==> config.mk <==
export PLATFORM = ihp-sg13g2
export DESIGN_NAME = thread_sched
export DESIGN_NICKNAME = d
export VERILOG_FILES = /design/src/rtl/sik_pkg.sv /design/src/rtl/thread_sched_rr_pick2.sv /design/src/rtl/thread_sched.sv
export SDC_FILE = /design/constraint.sdc
export NUM_CORES = 1
export LEC_CHECK = 0
export ABC_CLOCK_PERIOD_IN_PS = 3750
export BUFFER_PORTS_ARGS = -buffer_cell sg13g2_buf_2
export CORE_ASPECT_RATIO = 0.75
export CORE_MARGIN = 20
export CORE_UTILIZATION = 60
export CTS_BUF_LIST = sg13g2_buf_8 sg13g2_buf_16
export DETAILED_ROUTE_END_ITERATION = 8
export GPL_ROUTABILITY_DRIVEN = 0
export PLACE_DENSITY = 0.85
export SYNTH_ARGS = -nofsm -noshare
export SYNTH_HDL_FRONTEND = slang
export SYNTH_SLANG_ARGS = --single-unit
==> constraint.sdc <==
create_clock -name clk -period 3.75 [get_ports clk]
set_input_delay 0.5625 -clock clk [delete_from_list [all_inputs] [get_ports clk]]
set_output_delay 0.5625 -clock clk [all_outputs]
set_load 0.01 [all_outputs]
==> src/rtl/sik_pkg.sv <==
// sik_pkg: shared widths, opcodes and thread-id type for the two-thread stack processor.
package sik_pkg;
  localparam int WORD_W = 16;
  localparam int PRE_W = 4;
  localparam int IMM_W = 12;
  localparam logic [3:0] OP_PRE = 4'h0;
  localparam logic [3:0] OP_JMP = 4'h1;
  localparam logic [3:0] OP_CALL = 4'h2;
  localparam logic [3:0] OP_ALU = 4'h3;
  localparam logic [3:0] OP_LIT = 4'h4;
  localparam logic [3:0] OP_SYS = 4'hF;
  localparam logic [WORD_W-1:0] NOOP = 16'h3000;
  typedef logic tid_t;
endpackage

==> src/rtl/thread_sched_rr_pick2.sv <==
// rr_pick2: combinational two-way round-robin picker favouring the thread not granted last.
module rr_pick2
  import sik_pkg::*;
(
  input  logic [1:0] req,
  input  tid_t       last,
  output logic       gnt_valid,
  output tid_t       gnt_tid
);
  assign gnt_valid = |req;
  assign gnt_tid = &req ? ~last : req[1];
endmodule

==> src/rtl/thread_sched.sv <==
// thread_sched: per-thread PC, prefix and halt state with round-robin fetch slot issue.
module thread_sched
  import sik_pkg::*;
#(
  parameter int AW = 16,
  parameter logic [AW-1:0] PC_T0 = 16'h0000,
  parameter logic [AW-1:0] PC_T1 = 16'h0001,
  parameter int PC_STEP = 2
) (
  input  logic             clk,
  input  logic             reset,
  input  logic             stall,
  input  logic             redir_valid,
  input  tid_t             redir_tid,
  input  logic [IMM_W-1:0] redir_imm,
  input  logic             pre_load,
  input  tid_t             pre_tid,
  input  logic [PRE_W-1:0] pre_val,
  input  logic             halt_req,
  input  tid_t             halt_tid,
  output logic             fetch_valid,
  output logic [AW-1:0]    fetch_addr,
  output tid_t             fetch_tid,
  output logic [1:0]       halted,
  output logic             halt
);
  logic [AW-1:0] pc [2];
  logic [AW-1:0] np [2];
  logic [PRE_W-1:0] pre [2];
  logic [1:0] pre_v, hn, rd;
  tid_t last_tid, gt;
  logic gv, issue;
  // halt requested this cycle already removes the thread from selection
  assign hn = halted | (halt_req ? (2'b01 << halt_tid) : 2'b00);
  assign issue = !stall && gv;
  rr_pick2 u_pick (
    .req(~hn),
    .last(last_tid),
    .gnt_valid(gv),
    .gnt_tid(gt)
  );
  always_comb begin
    rd = '0;
    for (int i = 0; i < 2; i++) begin
      rd[i] = redir_valid && redir_tid == 1'(i) && !hn[i];
      np[i] = !rd[i] ? pc[i] : pre_v[i] ? AW'({pre[i], redir_imm}) : {pc[i][AW-1:IMM_W], redir_imm};
    end
  end
  always_ff @(posedge clk) begin
    if (!reset) begin
      pc[0] <= PC_T0;
      pc[1] <= PC_T1;
      pre[0] <= '0;
      pre[1] <= '0;
      pre_v <= '0;
      halted <= '0;
      halt <= 1'b0;
      fetch_valid <= 1'b0;
      fetch_addr <= '0;
      fetch_tid <= 1'b0;
      last_tid <= 1'b1;
    end else begin
      halted <= hn;
      halt <= &halted;
      fetch_valid <= issue;
      for (int i = 0; i < 2; i++) begin
        pc[i] <= (issue && gt == 1'(i)) ? np[i] + AW'(PC_STEP) : np[i];
        if (rd[i]) pre_v[i] <= 1'b0;
        // a same-cycle PRE lands after the redirect consumed the old prefix
        if (pre_load && pre_tid == 1'(i)) begin
          pre[i] <= pre_val;
          pre_v[i] <= 1'b1;
        end
      end
      if (issue) begin
        fetch_addr <= np[gt];
        fetch_tid <= gt;
        last_tid <= gt;
      end
    end
  end
endmodule

==> results by group, run 1 <==
Run status
  • Outcome: complete, but fails checks
  • Failing checks: max-fanout violations

STA
  • Tcrit/Tclk final: between 50% and 60%
  • Final hold viol count: 0
  • Slew margin rel.: roughly four fifths
  • Final Setup Violations: 0
  • Max Slew Vio Count: 0
  • Final min period: just over 2 ns
  • Setup TNS: 0 ns
  • RSZ-0062 raised after global routing: no
  • Max-fanout violation count: 1
  • Worst-Margin Slew: around 0.53 ns
  • Clk_skew: slightly below 0.008 ns
  • FMAX: between 400 and 500 MHz

Finish
  • NumNets Final: about 540
  • Antenna diodes: 0
  • Share of layout cells above drive strength 1: a little over an eighth
  • Post-Layout Cell Count: 517
  • P&R area growth vs syn: 25.0%

Detailed routing
  • WL Metal4: roughly 360 um
  • Metal3 wire len: 5780 um
  • Remaining antenna violation count: 0
  • Routed len/inst: 25.2 um
  • Vias: between 3,000 and 4,000
  • Post-route DRC violation count: 0
  • First-pass DRT Iterations: 4
  • Vias per cell: 6.10
  • Final wirelength: roughly 13,000 um
  • Metal2 Wirelength: 6860 um
  • DRT iter0 DRCs: between 100 and 150

Clocking
  • CTS tree: done
  • Clock tree buffer depth: 2
  • Hold buffer count at CTS: 0
  • Postcts setup bufs: 0
  • Clock sink count: between 60 and 70
  • CTS resizes: 0
  • CTS buffer count: 17
  • CTS H-tree depth: 4
  • Clock transition at the registers of the reported paths: 0.03 ns
  • Clock root buffer: buf_8
  • Clock Latency Late Sink: approximately 0.29 ns

GRT
  • Number of global-route vias before repair: ~3,200
  • Pin count of the biggest net entering global routing: 17
  • Grt total ovfl: 0
  • Tot GR Track Use: under 10%
  • Global-route wire length before repair: ~21,000 um
  • Initial antenna violation count: 0

Floorplan
  • Core ar.: slightly above 10,000 sq um
  • Die width: around 160 um
  • Die Ht: around 130 um
  • I/O Pins: 46
  • Well Taps: 0
  • Die area: between 20,000 and 25,000 sq um
  • Initial Util: 62.2%
  • # rows: 23

Place
  • DP HPWL: 9620 um
  • IO Port Bufs: 45
  • DP Cell Count: 500

Critical path
  • Crit path max-delay family: simple AND/OR/NAND/NOR gates
  • Buffers and inverters on the worst path: 2
  • Slowest cell on the critical path: nor4_1
  • Crit-path cells: buf_2 > nor2b_2 > nor4_1 > and2_1 > buf_1 > and4_1 > and3_1 > mux2_1
  • CP startpoint kind: input pin
  • Critical setup path kind: input pin to register
  • Critical path's largest stage delay: between 0.4 and 0.5 ns
  • Max FO, Critical Path: 7
  • Critical Path End Type: register
  • WP data arrival: between 2 and 2.5 ns
  • Data required, critical path: just under 4 ns

Synth
  • Yosys cell types: 35
  • Yosys reg bits: 64
  • Register area share after synthesis: 48.5%
  • Most used DFF post-synth: dfrbpq_1
  • Post-Syn Area per Cell: between 15 and 20 sq um
  • Post-Syn Area: 6460 sq um
  • Mapped Cells: ~390
  • YS warnings: 1

Power and ir drop
  • Pwr dens: around 250 nW/um^2
  • Lkg Pwr: 203 nW
  • Worst IR Drop VDD: 4.31 mV

Job
  • Max_cap viols: 0

Hold path
  • Min-delay worst type: register to register
## cells in the mapped netlist (2+ instances only)
library cell,n,share of area (%)
and3_1,8,1.6
a21oi_1,43,6.0
buf_4,3,0.67
xor2_1,4,0.90
a21o_1,3,0.59
dfrbpq_1,64,49
mux2_1,32,9.0
xnor2_1,12,2.7
or2_1,4,0.56
nand4_1,3,0.51
mux2_2,2,0.62
nand3_1,15,2.1
a22oi_1,16,2.7
buf_1,15,1.7
nor4_2,2,0.67
buf_2,4,0.56
nor2b_1,4,0.56
and4_1,3,0.67
nand2_1,47,5.3
nor2_1,23,2.6
o21ai_1,16,2.2
nor3_1,19,2.7
or3_1,3,0.59
nor4_1,7,1.2
and2_1,10,1.4
nand2b_1,7,0.98
inv_1,11,0.93
## state kept, by name (all words and copies together), names as in the netlist
signal       count
pc              32
fetch_addr      16
pre              8
halted           2
pre_v            2
fetch_tid        1
fetch_valid      1
halt             1
last_tid         1
## where the power goes
group	internal, mW	switching, mW
sequential	0.959	0.0116
combinational	0.0511	0.0800
clock	0.637	0.241
## stage by stage
stage / instance area, sq um / total power, mW / hold WS [ns] / setup slack, ns / utilization (%)
after floorplan: 6920 / 1.06 / 0.278 / 2.03 / -
after global placement: 7330 / 1.10 / 0.283 / 1.62 / 70.5
after detailed placement: 7330 / 1.10 / 0.287 / 1.50 / 70.5
after CTS: 8080 / 1.99 / 0.295 / 1.79 / 77.8
after global routing: 8080 / 2.03 / 0.315 / 1.66 / 77.8
final: 8080 / 1.98 / 0.293 / 1.73 / 77.8
## worst paths after layout
path / startpoint / end / slack, ns / depth (start not counted)
max: halt_req / pc[0][10]$_SDFF_PN0_ / 1.73 / 8
min: fetch_addr[5]$_SDFFE_PN0P_ / fetch_addr[5]$_SDFFE_PN0P_ / 0.29 / 2
max reg2reg: halted[1]$_SDFF_PN0_ / pc[0][10]$_SDFF_PN0_ / 1.92 / 7
min reg2reg: fetch_addr[5]$_SDFFE_PN0P_ / fetch_addr[5]$_SDFFE_PN0P_ / 0.29 / 2
## cell type report
| type | instances | area [sq um] |
|---|---|---|
| sequential | 64 | 3140 |
| multi-input combinational | 290 | 3070 |
| fill | 416 | 2310 |
| clock buffer | 17 | 749 |
| timing repair buffer | 71 | 597 |
| tie | 64 | 464 |
| inverter | 11 | 59.9 |
## worst min-delay path, cell delays in order, from the launching register on
cell and delay (ns):
dfrbpq_1 0.17, nand2_1 0.04, a21oi_1 0.05
## kinds of logic after synthesis
group / after synthesis / share of synthesized area, %
AND/OR/NAND/NOR: 161 / 22.6
multiplexers: 34 / 9.60
AO/OA/AOI/OAI: 79 / 11.8
buffers and inverters: 33 / 3.85
other: 1 / 0.112
flip-flops: 64 / 48.5
XOR/XNOR: 16 / 3.59
## placed cells by master (no fill, tap or decap), types with 19 or more instances in the layout
master     n
dfrbpq_1  64
tiehi     64
nand2_1   47
buf_2     45
a21oi_1   43
mux2_1    32
buf_1     26
nor2_1    23
nor3_1    19
## routing by layer
layer	track usage [%]	share of wire [%]	up-vias
Metal3	13.8	44	90
Metal5	0	0	-
Metal2	21.8	53	1459
Metal4	0	2.8	0
Metal1	-	-	1606
No activity file was read; power rests on OpenSTA's default activity.
==> inputs of run 2 (changes only) <==
--- a/config.mk
+++ b/config.mk
@@ -5,15 +5,15 @@
 export SDC_FILE = /design/constraint.sdc
 export NUM_CORES = 1
 export LEC_CHECK = 0
-export ABC_CLOCK_PERIOD_IN_PS = 3750
+export ABC_CLOCK_PERIOD_IN_PS = 1600
 export BUFFER_PORTS_ARGS = -buffer_cell sg13g2_buf_2
 export CORE_ASPECT_RATIO = 0.75
 export CORE_MARGIN = 20
-export CORE_UTILIZATION = 60
+export CORE_UTILIZATION = 53
 export CTS_BUF_LIST = sg13g2_buf_8 sg13g2_buf_16
 export DETAILED_ROUTE_END_ITERATION = 8
 export GPL_ROUTABILITY_DRIVEN = 0
-export PLACE_DENSITY = 0.85
+export PLACE_DENSITY = 0.79
 export SYNTH_ARGS = -nofsm -noshare
 export SYNTH_HDL_FRONTEND = slang
 export SYNTH_SLANG_ARGS = --single-unit
==> constraint.sdc (replaced) <==
create_clock -name clk -period 1.6 [get_ports clk]
set_input_delay 0.24 -clock clk [delete_from_list [all_inputs] [get_ports clk]]
set_output_delay 0.24 -clock clk [all_outputs]
set_load 0.01 [all_outputs]
==> results by group, run 2 (synthesis results as in run 1) <==
Run status
  • Outcome: complete, but fails checks (unchanged)
  • Failing checks: max-fanout violations (unchanged)

GRT
  • Metal3 Track Usage GR: 13.1% (was 13.8%)
  • Global-route wire length before repair: 20,600 um (was 20,700 um)
  • Grt total ovfl: 0 (unchanged)
  • Metal2 track demand over resource: 20.3% (was 21.8%)
  • Top Usage Layer GRT: Metal2 (unchanged)
  • Number of global-route vias before repair: 3,222 (was 3,216)
  • Tot GR Track Use: 8.11% (was 8.66%)
  • Initial antenna violation count: 0 (unchanged)
  • Pin count of the biggest net entering global routing: 17 (unchanged)
  • Metal4 usage: 0% (unchanged)

Finish
  • P&R area growth vs syn: 27.5% (was 25.0%)
  • Largest Register: pc (unchanged)
  • Post-Layout Cell Count: 531 (was 517)
  • Top flop regs: pc x32, fetch_addr x16, pre x8 (unchanged)
  • Post-route cell area: 8240 sq um (was 8080 sq um)
  • NumNets Final: 558 (was 544)
  • Share of layout cells above drive strength 1: 14.9% (was 13.7%)
  • Most frequent cells in the layout: 64 x dfrbpq_1, 64 x tiehi, 48 x buf_2 (was 64 x dfrbpq_1, 64 x tiehi, 47 x nand2_1)
  • Flip-flop count of the largest register after layout: 32 (unchanged)
  • Antenna diodes: 0 (unchanged)

Floorplan
  • Die width: 168 um (was 160 um)
  • Well Taps: 0 (unchanged)
  • # rows: 24 (was 23)
  • Die Ht: 136 um (was 130 um)
  • Die area: 22,700 sq um (was 20,800 sq um)
  • Initial Util: 56.0% (was 62.2%)
  • Core ar.: 11,500 sq um (was 10,400 sq um)
  • I/O Pins: 46 (unchanged)

Clocking
  • Clock Latency Late Sink: 0.29 ns (about the same)
  • CTS resizes: 0 (unchanged)
  • Postcts setup bufs: 0 (unchanged)
  • CTS H-tree depth: 4 (unchanged)
  • CTS tree: done (unchanged)
  • Clock sink count: 64 (unchanged)
  • Clock root buffer: buf_8 (unchanged)
  • Clock tree buffer depth: 2 (unchanged)
  • Hold buffer count at CTS: 0 (unchanged)
  • CTS buffer count: 17 (unchanged)
  • Clock transition at the registers of the reported paths: 0.03 ns (about the same)

Critical path
  • CP startpoint kind: register (was input pin)
  • Critical setup path kind: register to register (was input pin to register)
  • Crit. path cell count: 7 (was 8)
  • Crit path max-delay family: buffers and inverters (was simple AND/OR/NAND/NOR gates)
  • Max FO, Critical Path: 8 (was 7)
  • WP data arrival: 1.60 ns (was 2.19 ns)
  • Buffers and inverters on the worst path: 3 (was 2)
  • Critical path's largest stage delay: 0.24 ns (was 0.45 ns)
  • Critical Path Most Common Cell: buf_1
  • R2R depth: 7 (unchanged)
  • Slowest cell on the critical path: dfrbpq_1 (was nor4_1)
  • Critical Path End Type: register (unchanged)
  • Data required, critical path: 1.76 ns (was 3.92 ns)
  • Crit-path cells: nor3_1 > nor4_1 > buf_1 > buf_1 > buf_1 > a22oi_1 > a21oi_1 (was buf_2 > nor2b_2 > nor4_1 > and2_1 > buf_1 > and4_1 > and3_1 > mux2_1)

Power and ir drop
  • Pwr dens: 564 nW/um^2 (was 245 nW/um^2)
  • Internal power: 3.87 mW (was 1.65 mW)
  • NetSw: 771 uW (was 333 uW)
  • Worst IR Drop VDD: 11.2 mV (was 4.31 mV)
  • Sequential Power Share: 49.0% (about the same)
  • Comb pwr share: 6.8% (was 6.6%)
  • Clock share of power: 44.2% (was 44.3%)
  • Sw Ratio: 16.6% (was 16.8%)
  • Lkg Pwr: 262 nW (was 203 nW)

Detailed routing
  • First-pass DRT Iterations: 4 (unchanged)
  • Vias per cell: 5.79 (was 6.10)
  • Metal3 wire len: 5880 um (was 5780 um)
  • Final wirelength: 12,900 um (was 13,000 um)
  • WL Metal4: 301 um (was 362 um)
  • Metal2 Wirelength: 6700 um (was 6860 um)
  • Post-route DRC violation count: 0 (unchanged)
  • Vias: 3,073 (was 3,155)
  • DRT iter0 DRCs: 162 (was 122)
  • Routed len/inst: 24.3 um (was 25.2 um)
  • Remaining antenna violation count: 0 (unchanged)

STA
  • Final hold viol count: 0 (unchanged)
  • RSZ-0062 raised after global routing: no (unchanged)
  • Final Setup Violations: 0 (unchanged)
  • Slew margin rel.: 82.9% (was 78.8%)
  • Max Slew Vio Count: 0 (unchanged)
  • Final worst setup slack: 0.159 ns (was 1.73 ns)
  • Setup TNS: 0 ns (unchanged)
  • Clk_skew: 0.00242 ns (was 0.00779 ns)
  • Final min period: between 1 and 1.5 ns
  • FMAX: between 600 and 700 MHz
  • Max-fanout violation count: 1 (unchanged)
  • Worst-Margin Slew: 0.429 ns (was 0.530 ns)
  • Tcrit/Tclk final: between 90% and 100%

Place
  • Placed inst area: 7490 sq um (was 7330 sq um)
  • DP HPWL: 10,100 um (was 9620 um)
  • DP Cell Count: 514 (was 500)
  • Post-place setup slack: -0.0179 ns (was 1.50 ns)
  • IO Port Bufs: 45 (unchanged)

Hold path
  • Min-delay worst type: input pin to register (was register to register)
  • Hold Crit Depth: 3 (was 2)

Job
  • Max_cap viols: 0 (unchanged)
==> run 2: cell count changes in the layout (fill, tap and decap cells not counted), sizes merged <==
cell	delta
buf	+14
==> run 2: final timing paths <==
check	from	endpoint	slack, ns
worst max-delay path	halted[1]$_SDFF_PN0_	fetch_addr[10]$_SDFFE_PN0P_	0.16
worst min-delay path	pre_val[2]	pre[0][2]$_DFFE_PP_	0.13
worst max register to register	halted[1]$_SDFF_PN0_	fetch_addr[10]$_SDFFE_PN0P_	0.16
worst min register to register	fetch_addr[5]$_SDFFE_PN0P_	fetch_addr[5]$_SDFFE_PN0P_	0.29
==> run 2: power groups by stage <==
stage / logic [mW] / registers (mW) / clock network (mW)
2_1_floorplan: 0.193 / 2.29 / 0
3_3_place_gp: 0.305 / 2.29 / 0
3_5_place_dp: 0.312 / 2.29 / 0
4_1_cts: 0.315 / 2.28 / 2.08
5_1_grt: 0.351 / 2.28 / 2.14
6_report: 0.317 / 2.28 / 2.05
==> run 2: layout make-up <==
class                      instances  area [sq um]
inverter                          11          59.9
fill                             533          3300
multi-input combinational        290          3070
sequential                        64          3140
tie                               64           464
clock buffer                      17           749
timing repair buffer              85           758
==> run 2: worst register-to-register path: cells and delay by family, from the launching register on <==
family                 cells  stage delay, ns
and+or+nand+nor            2            0.24
buffers and inverters      3            0.61
DFF                        1            0.24
AOI/OAI and AO/OA          2            0.23
==> run 2: per-stage QoR <==
step           total power, mW  util (%)  hold slack (ns)
3_3_place_gp              2.60      64.9            0.284
5_1_grt                   4.77      71.4            0.113
4_1_cts                   4.67      71.4            0.112
3_5_place_dp              2.61      64.9            0.289
2_1_floorplan             2.48         -            0.278
6_report                  4.64      71.4            0.130
==> run 2: metal layers <==
| layer | part of all wire, % | up-vias |
|---|---|---|
| Metal2 | 52 | 1371 |
| Metal3 | 46 | 60 |
| Metal5 | 0 | - |
| Metal4 | 2.3 | 0 |
| Metal1 | - | 1642 |
==> inputs of run 3 (changes only) <==
--- a/config.mk
+++ b/config.mk
@@ -5,15 +5,14 @@
 export SDC_FILE = /design/constraint.sdc
 export NUM_CORES = 1
 export LEC_CHECK = 0
-export ABC_CLOCK_PERIOD_IN_PS = 1600
+export ABC_CLOCK_PERIOD_IN_PS = 1700
 export BUFFER_PORTS_ARGS = -buffer_cell sg13g2_buf_2
-export CORE_ASPECT_RATIO = 0.75
 export CORE_MARGIN = 20
-export CORE_UTILIZATION = 53
+export CORE_UTILIZATION = 60
 export CTS_BUF_LIST = sg13g2_buf_8 sg13g2_buf_16
 export DETAILED_ROUTE_END_ITERATION = 8
 export GPL_ROUTABILITY_DRIVEN = 0
-export PLACE_DENSITY = 0.79
+export PLACE_DENSITY = 0.85
 export SYNTH_ARGS = -nofsm -noshare
 export SYNTH_HDL_FRONTEND = slang
 export SYNTH_SLANG_ARGS = --single-unit
==> constraint.sdc (replaced) <==
create_clock -name clk -period 1.7 [get_ports clk]
set_input_delay 0.255 -clock clk [delete_from_list [all_inputs] [get_ports clk]]
set_output_delay 0.255 -clock clk [all_outputs]
set_load 0.01 [all_outputs]
==> results by group, run 3 (synthesis results as in run 1) <==
STA
  • Final hold viol count: 0 (unchanged)
  • Clk_skew: 0.00686 ns (was 0.00242 ns)
  • Final Setup Violations: 0 (unchanged)
  • Worst-Margin Slew: 0.304 ns (was 0.429 ns)
  • Tcrit/Tclk final: 86.6% (was 90.1%)
  • Setup TNS: 0 ns (unchanged)
  • Slew margin rel.: 87.9% (was 82.9%)
  • FMAX: 679 MHz (was 694 MHz)
  • RSZ-0062 raised after global routing: no (unchanged)
  • Max-fanout violation count: 1 (unchanged)
  • Max Slew Vio Count: 0 (unchanged)
  • Fin Hold WS: 0.146 ns (was 0.130 ns)
  • Final min period: 1.47 ns (was 1.44 ns)

Detailed routing
  • Remaining antenna violation count: 0 (unchanged)
  • Final wirelength: 13,100 um (was 12,900 um)
  • Post-route DRC violation count: 0 (unchanged)
  • Vias: 3,185 (was 3,073)
  • First-pass DRT Iterations: 4 (unchanged)
  • DRT iter0 DRCs: 242 (was 162)
  • Routed len/inst: 24.9 um (was 24.3 um)
  • Vias per cell: 6.06 (was 5.79)

Run status
  • Failing checks: max-fanout violations (unchanged)
  • Outcome: complete, but fails checks (unchanged)

Finish
  • Util after Layout: 80.3% (was 71.4%)
  • Flip-flop count of the largest register after layout: 32 (unchanged)
  • NumNets Final: 553 (was 558)
  • Share of layout cells above drive strength 1: 13.9% (was 14.9%)
  • P&R area growth vs syn: 26.0% (was 27.5%)
  • Post-Layout Cell Count: 526 (was 531)
  • Top flop regs: pc x32, fetch_addr x16, pre x8 (unchanged)
  • Antenna diodes: 0 (unchanged)
  • Largest Register: pc (unchanged)
  • Most frequent cells in the layout: 64 x dfrbpq_1, 64 x tiehi, 47 x nand2_1, 47 x buf_2, 43 x a21oi_1 (was 64 x dfrbpq_1, 64 x tiehi, 48 x buf_2)

Critical path
  • Critical R2R Launch: halted[1]$_SDFF_PN0_ (unchanged)
  • Worst R2R End: pc[0][22]$_SDFF_PN0_ (was fetch_addr[10]$_SDFFE_PN0P_)
  • Critical setup path kind: register to register (unchanged)
  • Crit path max-delay family: simple AND/OR/NAND/NOR gates (was buffers and inverters)
  • Max FO, Critical Path: 7 (was 8)
  • Critical Path End Type: register (unchanged)
  • R2R depth: 7 (unchanged)
  • Critical Path Most Common Cell: a21oi_1 (was buf_1)
  • Data required, critical path: 1.87 ns (was 1.76 ns)
  • Slowest cell on the critical path: or3_1 (was dfrbpq_1)
  • Reg2Reg Setup Slack: 0.23 ns (was 0.16 ns)
  • CP startpoint kind: register (unchanged)
  • Buffers and inverters on the worst path: 1 (was 3)
  • Critical path's largest stage delay: 0.28 ns (was 0.24 ns)
  • WP data arrival: 1.64 ns (was 1.60 ns)
  • Crit-path cells: a21oi_1 > o21ai_1 > or3_1 > buf_1 > nor3_1 > xnor2_1 > a21oi_1 (was nor3_1 > nor4_1 > buf_1 > buf_1 > buf_1 > a22oi_1 > a21oi_1)

Power and ir drop
  • Total Power: 4.37 mW (was 4.64 mW)
  • Pwr dens: 536 nW/um^2 (was 564 nW/um^2)
  • Worst IR Drop VDD: 7.42 mV (was 11.2 mV)
  • Lkg Pwr: 179 nW (was 262 nW)

Clocking
  • Postcts setup bufs: 0 (unchanged)
  • Clock tree buffer depth: 2 (unchanged)
  • CTS buffer count: 17 (unchanged)
  • Clock Latency Late Sink: 0.29 ns (about the same)
  • Hold buffer count at CTS: 0 (unchanged)
  • CTS H-tree depth: 4 (unchanged)
  • CTS tree: done (unchanged)
  • Clock transition at the registers of the reported paths: 0.03 ns (about the same)
  • Clock sink count: 64 (unchanged)
  • Clock root buffer: buf_8 (unchanged)
  • CTS resizes: 0 (unchanged)

Hold path
  • Hold EP: pre[0][1]$_DFFE_PP_ (was pre[0][2]$_DFFE_PP_)
  • Min-delay worst type: input pin to register (unchanged)
  • Min-delay src: pre_val[1] (was pre_val[2])
  • Hold Crit Depth: 3 (unchanged)

Floorplan
  • # rows: 26 (was 24)
  • Core ar.: 10,100 sq um (was 11,500 sq um)
  • Die width: 144 um (was 168 um)
  • Well Taps: 0 (unchanged)
  • Die area: 20,700 sq um (was 22,700 sq um)
  • I/O Pins: 46 (unchanged)
  • Initial Util: 63.7% (was 56.0%)
  • Die Ht: 144 um (was 136 um)

GRT
  • Initial antenna violation count: 0 (unchanged)
  • Global-route wire length before repair: 20,600 um (about the same)
  • Number of global-route vias before repair: 3,207 (was 3,222)
  • Tot GR Track Use: 9.13% (was 8.11%)
  • Pin count of the biggest net entering global routing: 17 (unchanged)
  • Grt total ovfl: 0 (unchanged)

Place
  • DP HPWL: 9580 um (was 10,100 um)
  • IO Port Bufs: 45 (unchanged)
  • DP Cell Count: 509 (was 514)

Job
  • Max_cap viols: 0 (unchanged)
## run 3: cell count changes in the layout (fill, tap and decap cells not counted)
cell,before,now
buf_4,3,0
buf_8,3,1
buf_2,48,47
buf_1,32,33
## run 3: area by class of cell
cell class	instances	area [sq um]
clock buffers	17	749
fillers	413	1990
inverters	11	59.9
multi-input cells	290	3070
flip-flops and latches	64	3140
tie cells	64	464
repair buffers	80	666
## run 3: worst reg2reg max path: stages, from the launching register on
cell	delay, ns
dfrbpq_1	0.22
a21oi_1	0.12
o21ai_1	0.19
or3_1	0.28
buf_1	0.17
nor3_1	0.16
xnor2_1	0.13
a21oi_1	0.09
## run 3: power breakdown
group	switching (mW)	internal [mW]	total, mW
logic	0.174	0.116	0.290
clock network	0.532	1.40	1.94
registers	0.0273	2.12	2.14
## run 3: worst max-delay path by stage
stage / from / to / slack, ns / depth (start not counted)
5_1_grt: halted[1]$_SDFF_PN0_ / pc[0][26]$_SDFF_PN0_ / 0.15 / 8
4_1_cts: halted[1]$_SDFF_PN0_ / pc[0][22]$_SDFF_PN0_ / 0.27 / 7
3_3_place_gp: redir_tid / pc[0][10]$_SDFF_PN0_ / 0.17 / 7
6_report: halted[1]$_SDFF_PN0_ / pc[0][22]$_SDFF_PN0_ / 0.23 / 7
3_5_place_dp: halt_req / pc[0][10]$_SDFF_PN0_ / 0.09 / 9
2_1_floorplan: redir_tid / pc[0][10]$_SDFF_PN0_ / 0.29 / 7
## run 3: layer usage
layer | share of wire (%) | track usage [%] | wire [um] | vias up
Metal5 | 0 | 0 | 0 | -
Metal4 | 4.7 | 0 | 612 | 0
Metal3 | 41 | 13.2 | 5430 | 103
Metal2 | 54 | 24.7 | 7040 | 1455
Metal1 | - | - | - | 1627
## run 3: per-stage QoR
stage               instance area (sq um)  setup WS, ns
global route                         8150         0.148
CTS                                  8150         0.266
detailed placement                   7400        0.0935
finish                               8150         0.228
floorplan                            6920         0.287
global placement                     7400         0.167
